File: src/rtl/core85_busarb.sv
// HOLD/HLDA bus arbiter sharing the core85 external bus with up to NREQ requesters.
// Define BUSARB_ROUNDROBIN_EN for round-robin arbitration; fixed lowest-index priority otherwise.
module core85_busarb #(
    parameter int unsigned NREQ    = 4,
    parameter int unsigned HLDTOUT = 15,
    parameter int unsigned CNTSIZE = 4
) (
    input  logic            clk,
    input  logic            rst,
    input  logic [NREQ-1:0] req,
    input  logic            hlda,
    output logic            hold,
    output logic [NREQ-1:0] gnt,
    output logic            busy,
    output logic            err,
    output logic [2:0]      owner
);

    typedef enum logic [2:0] {
        IDLE,
        HREQ,
        GRANT,
        HANDOVER,
        RELEASE
    } state_t;

    state_t             state;
    logic [CNTSIZE-1:0] cnt;
    logic [7:0]         req8_c;
    logic [2:0]         win_c;
    logic [NREQ-1:0]    win_onehot_c;

`ifdef BUSARB_ROUNDROBIN_EN
    logic [2:0]         ptr;
`endif

    assign req8_c       = 8'(req);
    assign win_onehot_c = NREQ'(1) << win_c;

    // Winner select: scan downward so the lowest search offset is kept last.
    always_comb begin
        logic [2:0] idx;
        win_c = '0;
        idx   = '0;
        for (int i = int'(NREQ) - 1; i >= 0; i--) begin
`ifdef BUSARB_ROUNDROBIN_EN
            idx = 3'((int'(ptr) + i) % int'(NREQ));
`else
            idx = 3'(i);
`endif
            if (req8_c[idx]) win_c = idx;
        end
    end

    always_ff @(posedge clk or posedge rst) begin
        if (rst) begin
            state <= IDLE;
            hold  <= 1'b0;
            gnt   <= '0;
            busy  <= 1'b0;
            err   <= 1'b0;
            owner <= '0;
            cnt   <= '0;
`ifdef BUSARB_ROUNDROBIN_EN
            ptr   <= '0;
`endif
        end else begin
            err <= 1'b0;
            case (state)
                IDLE: begin
                    if (|req) begin
                        hold  <= 1'b1;
                        busy  <= 1'b1;
                        cnt   <= '0;
                        state <= HREQ;
                    end
                end
                HREQ: begin
                    cnt <= cnt + CNTSIZE'(1);
                    if (!(|req)) begin
                        hold  <= 1'b0;
                        cnt   <= '0;
                        state <= RELEASE;
                    end else if (hlda) begin
                        gnt   <= win_onehot_c;
                        owner <= win_c;
`ifdef BUSARB_ROUNDROBIN_EN
                        ptr   <= 3'((int'(win_c) + 1) % int'(NREQ));
`endif
                        cnt   <= '0;
                        state <= GRANT;
                    end else if (cnt == CNTSIZE'(HLDTOUT - 1)) begin
                        err   <= 1'b1;
                        hold  <= 1'b0;
                        cnt   <= '0;
                        state <= RELEASE;
                    end
                end
                GRANT: begin
                    // A lost acknowledge is a core protocol error and outranks a normal release.
                    if (!hlda) begin
                        gnt   <= '0;
                        err   <= 1'b1;
                        hold  <= 1'b0;
                        state <= RELEASE;
                    end else if (!(|(req & gnt))) begin
                        gnt <= '0;
                        if (|(req & ~gnt)) begin
                            state <= HANDOVER;
                        end else begin
                            hold  <= 1'b0;
                            state <= RELEASE;
                        end
                    end
                end
                HANDOVER: begin
                    if (!(|req)) begin
                        hold  <= 1'b0;
                        state <= RELEASE;
                    end else begin
                        gnt   <= win_onehot_c;
                        owner <= win_c;
`ifdef BUSARB_ROUNDROBIN_EN
                        ptr   <= 3'((int'(win_c) + 1) % int'(NREQ));
`endif
                        state <= GRANT;
                    end
                end
                RELEASE: begin
                    if (!hlda) begin
                        busy  <= 1'b0;
                        state <= IDLE;
                    end
                end
                default: begin
                    hold  <= 1'b0;
                    gnt   <= '0;
                    busy  <= 1'b0;
                    state <= IDLE;
                end
            endcase
        end
    end

endmodule

File: config.mk
export PLATFORM = asap7
export DESIGN_NAME = core85_busarb
export DESIGN_NICKNAME = d
export VERILOG_FILES = /design/src/rtl/core85_busarb.sv
export SDC_FILE = /design/constraint.sdc
export NUM_CORES = 1
export LEC_CHECK = 0
export ABC_AREA = 1
export BUFFER_PORTS_ARGS = -buffer_cell BUFx3_ASAP7_75t_R
export CORE_AREA = 1 1 8.8 9
export CORNER = TC
export CTS_CLUSTER_DIAMETER = 15
export CTS_CLUSTER_SIZE = 12
export DETAILED_ROUTE_END_ITERATION = 8
export DIE_AREA = 0 0 9.8 10
export HOLD_SLACK_MARGIN = 5.0
export PLACE_DENSITY_LB_ADDON = 0.3
export SYNTH_ARGS = -nofsm -noshare
export SYNTH_HDL_FRONTEND = slang
export SYNTH_SLANG_ARGS = --single-unit
File: constraint.sdc
# times in ps, capacitances in fF
create_clock -name clk -period 320 [get_ports clk]
set_clock_uncertainty 10 [all_clocks]
set_input_delay 32 -clock clk [delete_from_list [all_inputs] [get_ports clk]]
set_output_delay 32 -clock clk [all_outputs]
set_load 1 [all_outputs]
==> impl_metrics.csv, run 1 <==
group,metric,value,unit
clock_tree,htreeDepth,1,
logic_synthesis,synth_top_area_share,32.7,%
global_routing,top_usage_layer,"M2",
critical_path,regToRegStartpoint,"state[0]$_DFFE_PP0P_",
logic_synthesis,yosys-top-cells-count,"INVx1, DFFASRHQNx1, NAND2x1, NAND2x2, NOR2x1",
floorplan,die_h,10,um
logic_synthesis,yosys.area_share.simple,38.2,%
placement,gp_congestion,0.512,
global_routing,use_m3,7.87,%
floorplan,die_area,98.0,um^2
timing,setup_viol,0,
logic_synthesis,synth_seq_cells,16,
detailed_routing,drt-initial-drc-count,4,
global_routing,grt_overflow,0,
logic_synthesis,synth_largest_area_cell,"DFFASRHQNx1",
detailed_routing,drt-wirelength-per-cell,1.29,um
logic_synthesis,synth-compound-area-share,17.4,%
timing,max_freq,3.79,GHz
logic_synthesis,synth_xor_area_share,1.73,%
critical_path,critical_path_peak_fanout,5,
logic_synthesis,synth.distinct_cells,29,
critical_path,worstRegToRegCells,7,
outcome,status,"finished clean",
floorplan,core,60.5,um^2
clock_tree,cts_setup_buffers,0,
timing,hold_viol_final,0,
logic_synthesis,yosysMostFrequentCell,"INVx1",
critical_path,crit_top_cell,"OAI21x1",
timing,period_share,82.4,%
global_routing,grt_pass1_wl,506,um
logic_synthesis,netlist_area,18.5,um^2
logic_synthesis,synthFlopType,"DFFASRHQNx1",
logic_synthesis,synth_comb_area_leader,"simple AND/OR/NAND/NOR gates",
critical_path,path_cells,"NAND2x1 -> NOR3x1 -> INVx1 -> OAI21x1 -> INVx2 -> OAI21x1 -> OAI21x1",
cells_and_area,nFillCells,330,
logic_synthesis,synthCells,143,
logic_synthesis,syn_area_per_cell,0.130,um^2
detailed_routing,firstDrtPassIters,4,
critical_path,crit_arrival,280,ps
placement,io_buffer_count,15,
clock_tree,root_buffer,"BUFx2",
power_and_ir_drop,p_int,0.186,mW
critical_path,critical-path-top-delay-family,"flip-flops",
timing,relSlewSlack,56.1,%
detailed_routing,wirelength,300,um
critical_path,path_class,"register to register",
detailed_routing,vias_per_cell,5.01,
logic_synthesis,synthAdderAreaFrac,0,%
critical_path,cp.depth,7,
logic_synthesis,synth_seq_area_share,32.7,%
power_and_ir_drop,comb_power_share,61.5,%
clock_tree,clock_latency,45,ps
cells_and_area,diodes,0,
logic_synthesis,yosysWarningCount,1,
cells_and_area,layout-drive-gt1-share,33.7,%
power_and_ir_drop,ir_drop,3.27,mV
clock_tree,cts_buffers,3,
floorplan,dieWidth,9.80,um
logic_synthesis,ys_top_cells_by_area,"DFFASRHQNx1, NAND2x2, OAI21x1, NAND2x1, NOR2x1",
placement,place.detailed.hpwl,248,um
flow_run,drv_cap,0,
critical_path,cp-start-kind,"register",
critical_path,cp-end-kind,"register",
timing,max_slew.worst_pin.slew,141,ps
global_routing,first_global_vias,1119,
global_routing,grt_usage,4.11,%
detailed_routing,vias,1168,
timing,fin_tns_setup,0,ps
power_and_ir_drop,switchingPower,0.181,mW
critical_path,r2r_slack,56,ps
power_and_ir_drop,p_leak,15.9,nW
clock_tree,clock_path_buffers,2,
detailed_routing,drc_errors,0,
clock_tree,cts_sinks,16,
detailed_routing,ant_nets,0,
critical_path,r2r-end,"state[2]$_DFFE_PP0P_",
global_routing,use_m2,9.39,%
global_routing,grt_max_degree,17,
cells_and_area,final_nets,183,
timing,whs,2.73,ps
power_and_ir_drop,swShare,49.2,%
timing,maxSlewViolCount,0,
timing,fin_crit,264,ps
clock_tree,post_cts_resized,0,
clock_tree,clk_pin_slew,32,ps
critical_path,crit_required,337,ps
cells_and_area,area_delta_synth_final,20.7,%
critical_path,slowest_delay,86,ps
power_and_ir_drop,power_frac_seq,27.5,%
floorplan,io-pin-count,17,
power_and_ir_drop,powerDensity,16400,mW/mm^2
clock_tree,ctsHoldBuffers,0,
clock_tree,tritoncts,"done",
critical_path,crit_slowest_cell,"DFFASRHQNx1",
power_and_ir_drop,clkPwrFrac,11.0,%
critical_path,crit_buf_inv,2,
floorplan,start_util,30.7,%
hold_path,hp-class,"input port to async pin",
floorplan,rows,29,
timing,rsz0062_at_grt,"false",
logic_synthesis,synth-async-reset-ratio,100,%
global_routing,grt_use_m4,0.575,%
## flip-flops by register name, indices dropped and copies added, names as in the netlist
signal  cells
busy        1
cnt         4
err         1
gnt         4
hold        1
owner       2
state       3
## metal layers
metal	vias to the layer above	part of all wire [%]	routed length [um]
M1	490	-	-
M2	635	42	126
M3	30	49	146
M4	13	3.7	11
M5	0	5.3	16
M6	0	0	0
M7	-	0	0
## through the flow
step	std cells	utilization (%)	worst slack [ps]	power, mW	instance area [um^2]
final	233	37.0	56.4	0.367	22.4
after CTS	233	37.0	53.7	0.372	22.4
after global placement	229	36.4	51.0	0.332	22.0
after detailed placement	229	36.4	51.7	0.331	22.0
after floorplan	158	-	69.5	0.296	19.2
after global routing	233	37.0	43.4	0.386	22.4
## cell usage in the layout, fill, tap and decap left out
| master | Yosys | routed |
|---|---|---|
| INVx2 | 4 | 4 |
| NAND2x1 | 14 | 14 |
| NOR2x1 | 13 | 13 |
| OR4x1 | 1 | 1 |
| XOR2x2 | 1 | 1 |
| AOI22x1 | 1 | 1 |
| NOR3x1 | 2 | 2 |
| AOI21x1 | 2 | 2 |
| AO21x2 | 1 | 1 |
| OAI22x1 | 3 | 3 |
| BUFx3 | 0 | 15 |
| AND2x2 | 3 | 3 |
| AO21x1 | 7 | 7 |
| TIELOx1 | 1 | 1 |
| AND3x2 | 1 | 1 |
| NAND2x2 | 14 | 14 |
| NOR2x2 | 5 | 5 |
| OAI21x1 | 11 | 11 |
| BUFx8 | 0 | 1 |
| INVx4 | 3 | 3 |
| DFFASRHQNx1 | 16 | 16 |
| INVx1 | 19 | 19 |
| XNOR2x2 | 1 | 1 |
| TIEHIx1 | 1 | 16 |
| OR3x1 | 2 | 2 |
| INVx3 | 3 | 3 |
| AND3x1 | 4 | 4 |
| NAND3x1 | 4 | 4 |
| BUFx2 | 1 | 3 |
| OA21x2 | 4 | 4 |
## logic make-up after synthesis
kind of cell,after synthesis
flops,16
simple gates,63
other cells,2
buf+inv,31
xor+xnor,2
compound gates,29
## power groups by stage
stage | Sequential [mW] | Clock (mW) | Combinational [mW]
3_3_place_gp | 0.103 | 0 | 0.229
3_5_place_dp | 0.103 | 0 | 0.228
6_report | 0.101 | 0.0403 | 0.226
4_1_cts | 0.101 | 0.0418 | 0.229
5_1_grt | 0.103 | 0.0440 | 0.239
2_1_floorplan | 0.100 | 0 | 0.196
## worst max-delay path by stage
| stage | start | endpoint | slack [ps] |
|---|---|---|---|
| floorplan | state[2]$_DFFE_PP0P_ | hold$_DFFE_PP0P_ | 70 |
| global placement | state[1]$_DFFE_PP0P_ | hold$_DFFE_PP0P_ | 51 |
| detailed placement | state[2]$_DFFE_PP0P_ | hold$_DFFE_PP0P_ | 52 |
| CTS | state[2]$_DFFE_PP0P_ | hold$_DFFE_PP0P_ | 54 |
| global route | state[2]$_DFFE_PP0P_ | hold$_DFFE_PP0P_ | 43 |
| finish | state[0]$_DFFE_PP0P_ | state[2]$_DFFE_PP0P_ | 56 |
## layout make-up
| class | count | area [um^2] | area share, % |
|---|---|---|---|
| Timing Repair Buffer | 15 | 1.31 | 5.86 |
| Tap cell | 58 | 1.69 | 7.56 |
| Tie cell | 17 | 0.744 | 3.32 |
| Sequential cell | 16 | 6.07 | 27.1 |
| Inverter | 29 | 1.55 | 6.91 |
| Multi-Input combinational cell | 94 | 10.6 | 47.5 |
| Clock buffer | 4 | 0.394 | 1.76 |
Power figures use the tool's default switching activity.
==> run 2: changes to the inputs <==
clock period = 240 ps   (was 320 ps; I/O delays follow)
==> run 2 against run 1 <==
Net effect: the run now ends with setup timing unresolved; sequential cell count unchanged; cell area rose by 13%; critical path depth grew 1; fmax up 5.3%; highest routed layer unchanged.
==> impl_metrics.csv, run 2 (synthesized netlist as in run 1, its figures left out) <==
group,metric,value,unit
outcome,status,"finished, violations left",
outcome,violations,"setup timing",
timing,max_freq,3.99,GHz
floorplan,die_area,98.0,um^2
detailed_routing,vias,1334,
critical_path,path_class,"register to register",
global_routing,grt_usage,4.52,%
placement,gp_congestion,0.498,
global_routing,first_global_vias,1298,
critical_path,crit_slowest_cell,"DFFASRHQNx1",
critical_path,critical-path-top-delay-family,"flip-flops",
cells_and_area,layout_commonest_cell,"BUFx3",
placement,place.detailed.hpwl,268,um
global_routing,grt_pass1_wl,568,um
critical_path,slowest_delay,80,ps
detailed_routing,drt-initial-drc-count,13,
clock_tree,clock_path_buffers,2,
power_and_ir_drop,p_leak,21.1,nW
detailed_routing,vias_per_cell,5.09,
clock_tree,clk_pin_slew,30,ps
cells_and_area,layout-drive-gt1-share,45.6,%
cells_and_area,area_delta_synth_final,36.9,%
clock_tree,root_buffer,"BUFx2",
floorplan,rows,29,
cells_and_area,post-route-util,42.0,%
floorplan,core,60.5,um^2
cells_and_area,multi_input_area,11.1,um^2
clock_tree,cts_buffers,3,
critical_path,crit_buf_inv,2,
power_and_ir_drop,power_frac_seq,22.4,%
global_routing,grt_overflow,0,
flow_run,drv_cap,0,
timing,hold_viol_final,0,
power_and_ir_drop,total_power,0.578,mW
clock_tree,htreeDepth,1,
power_and_ir_drop,p_int,0.311,mW
timing,fin_tns_setup,-50.0,ps
placement,dp_slack,-12.3,ps
critical_path,path_cells,"INVx4 -> NAND2x2 -> NAND2x2 -> INVx3 -> NAND2x2 -> AOI21x1 -> AO21x1 -> NAND2x2",
timing,setup_viol,8,
cells_and_area,regArea,6.07,um^2
critical_path,crit_top_cell,"NAND2x2",
cells_and_area,diodes,0,
cells_and_area,layout_common_cells,"BUFx3, INVx1, NAND2x2, DFFASRHQNx1, TIEHIx1",
floorplan,io-pin-count,17,
placement,io_buffer_count,15,
floorplan,start_util,30.7,%
detailed_routing,drc_errors,0,
detailed_routing,wirelength,327,um
critical_path,r2r_slack,-10,ps
power_and_ir_drop,clkPwrFrac,9.0,%
cells_and_area,reg_top3,"cnt: 4 flops, gnt: 4 flops, state: 3 flops",
cells_and_area,nFillCells,328,
critical_path,crit_required,261,ps
hold_path,hp-class,"input port to register",
critical_path,cp-start-kind,"register",
global_routing,grt_max_degree,17,
timing,setup_slack,-10.4,ps
clock_tree,tritoncts,"done",
floorplan,die_h,10,um
critical_path,crit_arrival,272,ps
detailed_routing,ant_nets,0,
clock_tree,clock_latency,44,ps
timing,max_slew.worst_pin.slew,139,ps
power_and_ir_drop,swShare,46.1,%
power_and_ir_drop,comb_power_share,68.5,%
cells_and_area,final_nets,212,
detailed_routing,drt-wirelength-per-cell,1.25,um
timing,rsz0062_at_grt,"true",
timing,fin_crit,250,ps
floorplan,dieWidth,9.80,um
timing,maxSlewViolCount,0,
power_and_ir_drop,powerDensity,22700,mW/mm^2
timing,period_share,104,%
power_and_ir_drop,ir_drop,4.28,mV
critical_path,critical_path_peak_fanout,8,
critical_path,cp-end-kind,"register",
power_and_ir_drop,switchingPower,0.266,mW
clock_tree,cts_sinks,16,
detailed_routing,firstDrtPassIters,2,
timing,relSlewSlack,56.7,%
-- run 2: changes by cell type in the layout (fill, tap and decap cells not counted) --
cell,delta
NOR2x1,-1
NOR3x1,-1
NAND2x2,+3
BUFx6f,+2
NAND2x1,-3
OA21x2,+1
BUFx3,+25
NOR3x2,+1
NOR2x2,+1
BUFx2,+1
-- run 2: area by class of cell --
type,instances,share of cell area (%)
tap,58,6.66
sequential,16,23.9
tie,17,2.93
clock buffer,4,1.55
timing repair buffer,43,15.2
multi-input combinational,95,43.7
inverter,29,6.08
-- run 2: worst paths after layout --
path                                     from  cells past startpoint              endpoint
max                        gnt[1]$_DFFE_PP0P_                      8    gnt[0]$_DFFE_PP0P_
min                                      hlda                      4         err$_DFF_PP0_
max reg2reg                gnt[1]$_DFFE_PP0P_                      8    gnt[0]$_DFFE_PP0P_
min reg2reg                  hold$_DFFE_PP0P_                      1      hold$_DFFE_PP0P_
max in group asynchronous                 rst                      3  state[1]$_DFFE_PP0P_
min in group asynchronous                 rst                      3  owner[1]$_DFFE_PP0P_
-- run 2: power by group through the flow --
| stage | clock, mW | sequential, mW | combinational, mW |
|---|---|---|---|
| after global placement | 0 | 0.133 | 0.361 |
| after global routing | 0.0554 | 0.132 | 0.415 |
| after detailed placement | 0 | 0.133 | 0.363 |
| after CTS | 0.0537 | 0.130 | 0.378 |
| after floorplan | 0 | 0.134 | 0.265 |
| final | 0.0521 | 0.130 | 0.396 |
-- run 2: per-layer routing --
layer  wire length [um]  GRT usage [%]  vias up
M1                    -              -      549
M2                  130           9.58      733
M3                  166           9.19       38
M4                   17           1.68       14
M5                   12           1.49        0
M6                    0              0        0
M7                    0              0        -
-- run 2: repair_timing --
item,4_1_cts,5_1_grt
cloned,1,0
endpoints found under the setup margin,10,14
resized for setup,1,4
hold buffers,1,0
pin swaps,9,9
endpoints found under the hold margin,16,0
setup buffers,3,4
-- run 2: worst reg2reg max path: cells and delay by family, from the launching register on --
kind | cells | stage delay, ps
flip-flops | 1 | 80
AND/OR/NAND/NOR | 4 | 50
AO/OA/AOI/OAI | 2 | 71
buffers and inverters | 2 | 26
-- run 2: metrics by stage --
step / instances / hold WS [ps] / area, um^2
floorplan: 158 / 25.3 / 19.3
global placement: 249 / 46.9 / 23.9
detailed placement: 249 / 47.3 / 23.9
CTS: 258 / 6.13 / 24.8
global route: 262 / 6.60 / 25.4
finish: 262 / 6.93 / 25.4
==> run 3: changes to the inputs <==
CORE_AREA = 1 1 7.6 7.8   (was 1 1 8.8 9)
DIE_AREA = 0 0 8.6 8.8   (was 0 0 9.8 10)
==> run 3 against run 2 <==
Net effect: the run still ends with setup timing unresolved; wire length is 1.2% higher; register-to-register slack hardly changed; die area down 23%; clock-buffer cell count unchanged; total power increased by 0.74%; clock power grew 3%; sequential cell count stayed put; critical path depth decreased by 2; cell area down 1.3%; critical endpoint unchanged; largest cell class unchanged; largest power group unchanged.
==> impl_metrics.csv, run 3 (synthesized netlist as in run 1, its figures left out) <==
group,metric,value,unit
power_and_ir_drop,powerDensity,23200,mW/mm^2
detailed_routing,ant_nets,0,
critical_path,r2r_slack,-10,ps
power_and_ir_drop,total_power,0.582,mW
critical_path,path_class,"register to register",
detailed_routing,firstDrtPassIters,2,
cells_and_area,layout-drive-gt1-share,46.3,%
detailed_routing,wirelength,331,um
placement,gp_congestion,0.498,
timing,max_freq,4.00,GHz
critical_path,crit_buf_inv,1,
timing,rsz0062_at_grt,"true",
timing,relSlewSlack,55.5,%
cells_and_area,layout_commonest_cell,"BUFx3",
outcome,status,"finished, violations left",
timing,maxSlewViolCount,0,
floorplan,core,42.3,um^2
global_routing,grt_overflow,0,
clock_tree,htreeDepth,1,
detailed_routing,vias,1302,
cells_and_area,nFillCells,235,
clock_tree,clock_latency,45,ps
clock_tree,clock_path_buffers,2,
timing,hold_viol_final,0,
detailed_routing,drt-wirelength-per-cell,1.32,um
critical_path,cp-end-kind,"register",
flow_run,drv_cap,0,
global_routing,grt_max_degree,17,
floorplan,rows,24,
critical_path,path_cells,"NAND2x1 -> NOR3x1 -> AOI21x1 -> BUFx6f -> NAND3x1 -> NAND2x2",
power_and_ir_drop,clkPwrFrac,9.2,%
critical_path,slowest_delay,83,ps
cells_and_area,regArea,6.07,um^2
outcome,violations,"setup timing",
critical_path,crit_slowest_cell,"DFFASRHQNx1",
clock_tree,cts_sinks,16,
power_and_ir_drop,ir_drop,4.33,mV
floorplan,die_area,75.7,um^2
detailed_routing,drc_errors,0,
clock_tree,tritoncts,"done",
clock_tree,cts_buffers,3,
critical_path,critical_path_peak_fanout,8,
cells_and_area,area_delta_synth_final,35.1,%
power_and_ir_drop,p_int,0.312,mW
global_routing,grt_pass1_wl,563,um
critical_path,critical-path-top-delay-family,"simple AND/OR/NAND/NOR gates",
critical_path,crit_arrival,268,ps
floorplan,start_util,43.8,%
floorplan,die_h,8.80,um
global_routing,first_global_vias,1329,
hold_path,hp-class,"input port to async pin",
cells_and_area,layout_common_cells,"BUFx3, NAND2x2, INVx1, DFFASRHQNx1, TIEHIx1",
floorplan,io-pin-count,17,
placement,dp_slack,-19.4,ps
cells_and_area,post-route-util,59.2,%
cells_and_area,multi_input_area,11.1,um^2
cells_and_area,diodes,0,
placement,io_buffer_count,15,
cells_and_area,final_nets,211,
power_and_ir_drop,p_leak,21.0,nW
critical_path,cp-start-kind,"register",
power_and_ir_drop,comb_power_share,68.3,%
timing,fin_crit,250,ps
cells_and_area,reg_top3,"cnt: 4 flops, gnt: 4 flops, state: 3 flops",
floorplan,dieWidth,8.60,um
power_and_ir_drop,swShare,46.4,%
placement,place.detailed.hpwl,276,um
timing,setup_viol,12,
timing,fin_tns_setup,-56.7,ps
detailed_routing,drt-initial-drc-count,2,
detailed_routing,vias_per_cell,5.19,
timing,period_share,104,%
global_routing,grt_usage,5.76,%
timing,setup_slack,-9.95,ps
critical_path,crit_required,258,ps
clock_tree,clk_pin_slew,32,ps
clock_tree,root_buffer,"BUFx2",
power_and_ir_drop,switchingPower,0.270,mW
power_and_ir_drop,power_frac_seq,22.5,%
timing,max_slew.worst_pin.slew,143,ps
run 3: layout make-up:
type / instances / area share [%]
flip-flops and latches: 16 / 24.2
inverters: 29 / 6.22
repair buffers: 42 / 15.2
well taps: 48 / 5.58
tie cells: 17 / 2.97
clock buffers: 4 / 1.57
multi-input cells: 95 / 44.2
run 3: timing repair:
| action | in CTS | in global routing |
|---|---|---|
| hold buffers | 2 | 0 |
| gates resized for setup | 3 | 4 |
| setup buffers | 3 | 2 |
| hold endpoints to repair | 18 | 0 |
| endpoints found under the setup margin | 11 | 15 |
| gates cloned | 1 | 0 |
| pin swaps | 7 | 5 |
run 3: power groups by stage:
stage / clock, mW / combinational, mW / sequential (mW)
after floorplan: 0 / 0.265 / 0.134
after global placement: 0 / 0.358 / 0.132
after detailed placement: 0 / 0.362 / 0.133
after CTS: 0.0543 / 0.386 / 0.131
after global routing: 0.0556 / 0.416 / 0.132
final: 0.0537 / 0.397 / 0.131
run 3: tightest hold or removal path, cell delays in order:
cell   delay, ps
BUFx2         15
BUFx3         16
INVx1         54
run 3: path summary, 6_finish.rpt:
path	start	endpoint	depth (start not counted)
max	state[0]$_DFFE_PP0P_	gnt[0]$_DFFE_PP0P_	6
min	rst	owner[0]$_DFFE_PP0P_	3
max reg2reg	state[0]$_DFFE_PP0P_	gnt[0]$_DFFE_PP0P_	6
min reg2reg	hold$_DFFE_PP0P_	hold$_DFFE_PP0P_	1
max in group asynchronous	rst	cnt[0]$_DFFE_PP0P_	3
min in group clk	req[2]	gnt[2]$_DFFE_PP0P_	4
run 3: through the flow:
stage | hold slack, ps | area, um^2 | instances
4_1_cts | 13.6 | 24.7 | 249
3_5_place_dp | 47.8 | 23.6 | 239
2_1_floorplan | 25.3 | 19.3 | 158
6_report | 12.1 | 25.1 | 251
5_1_grt | 15.6 | 25.1 | 251
3_3_place_gp | 46.8 | 23.6 | 239
run 3: per-layer routing:
metal	up-vias	global-route usage, %	wire length [um]	part of all wire, %
M7	-	0	0	0
M6	0	0	0	0
M5	0	1.26	4	1.2
M4	5	1.39	15	4.5
M3	38	12.7	179	54
M2	711	12.2	131	40
M1	548	-	-	-
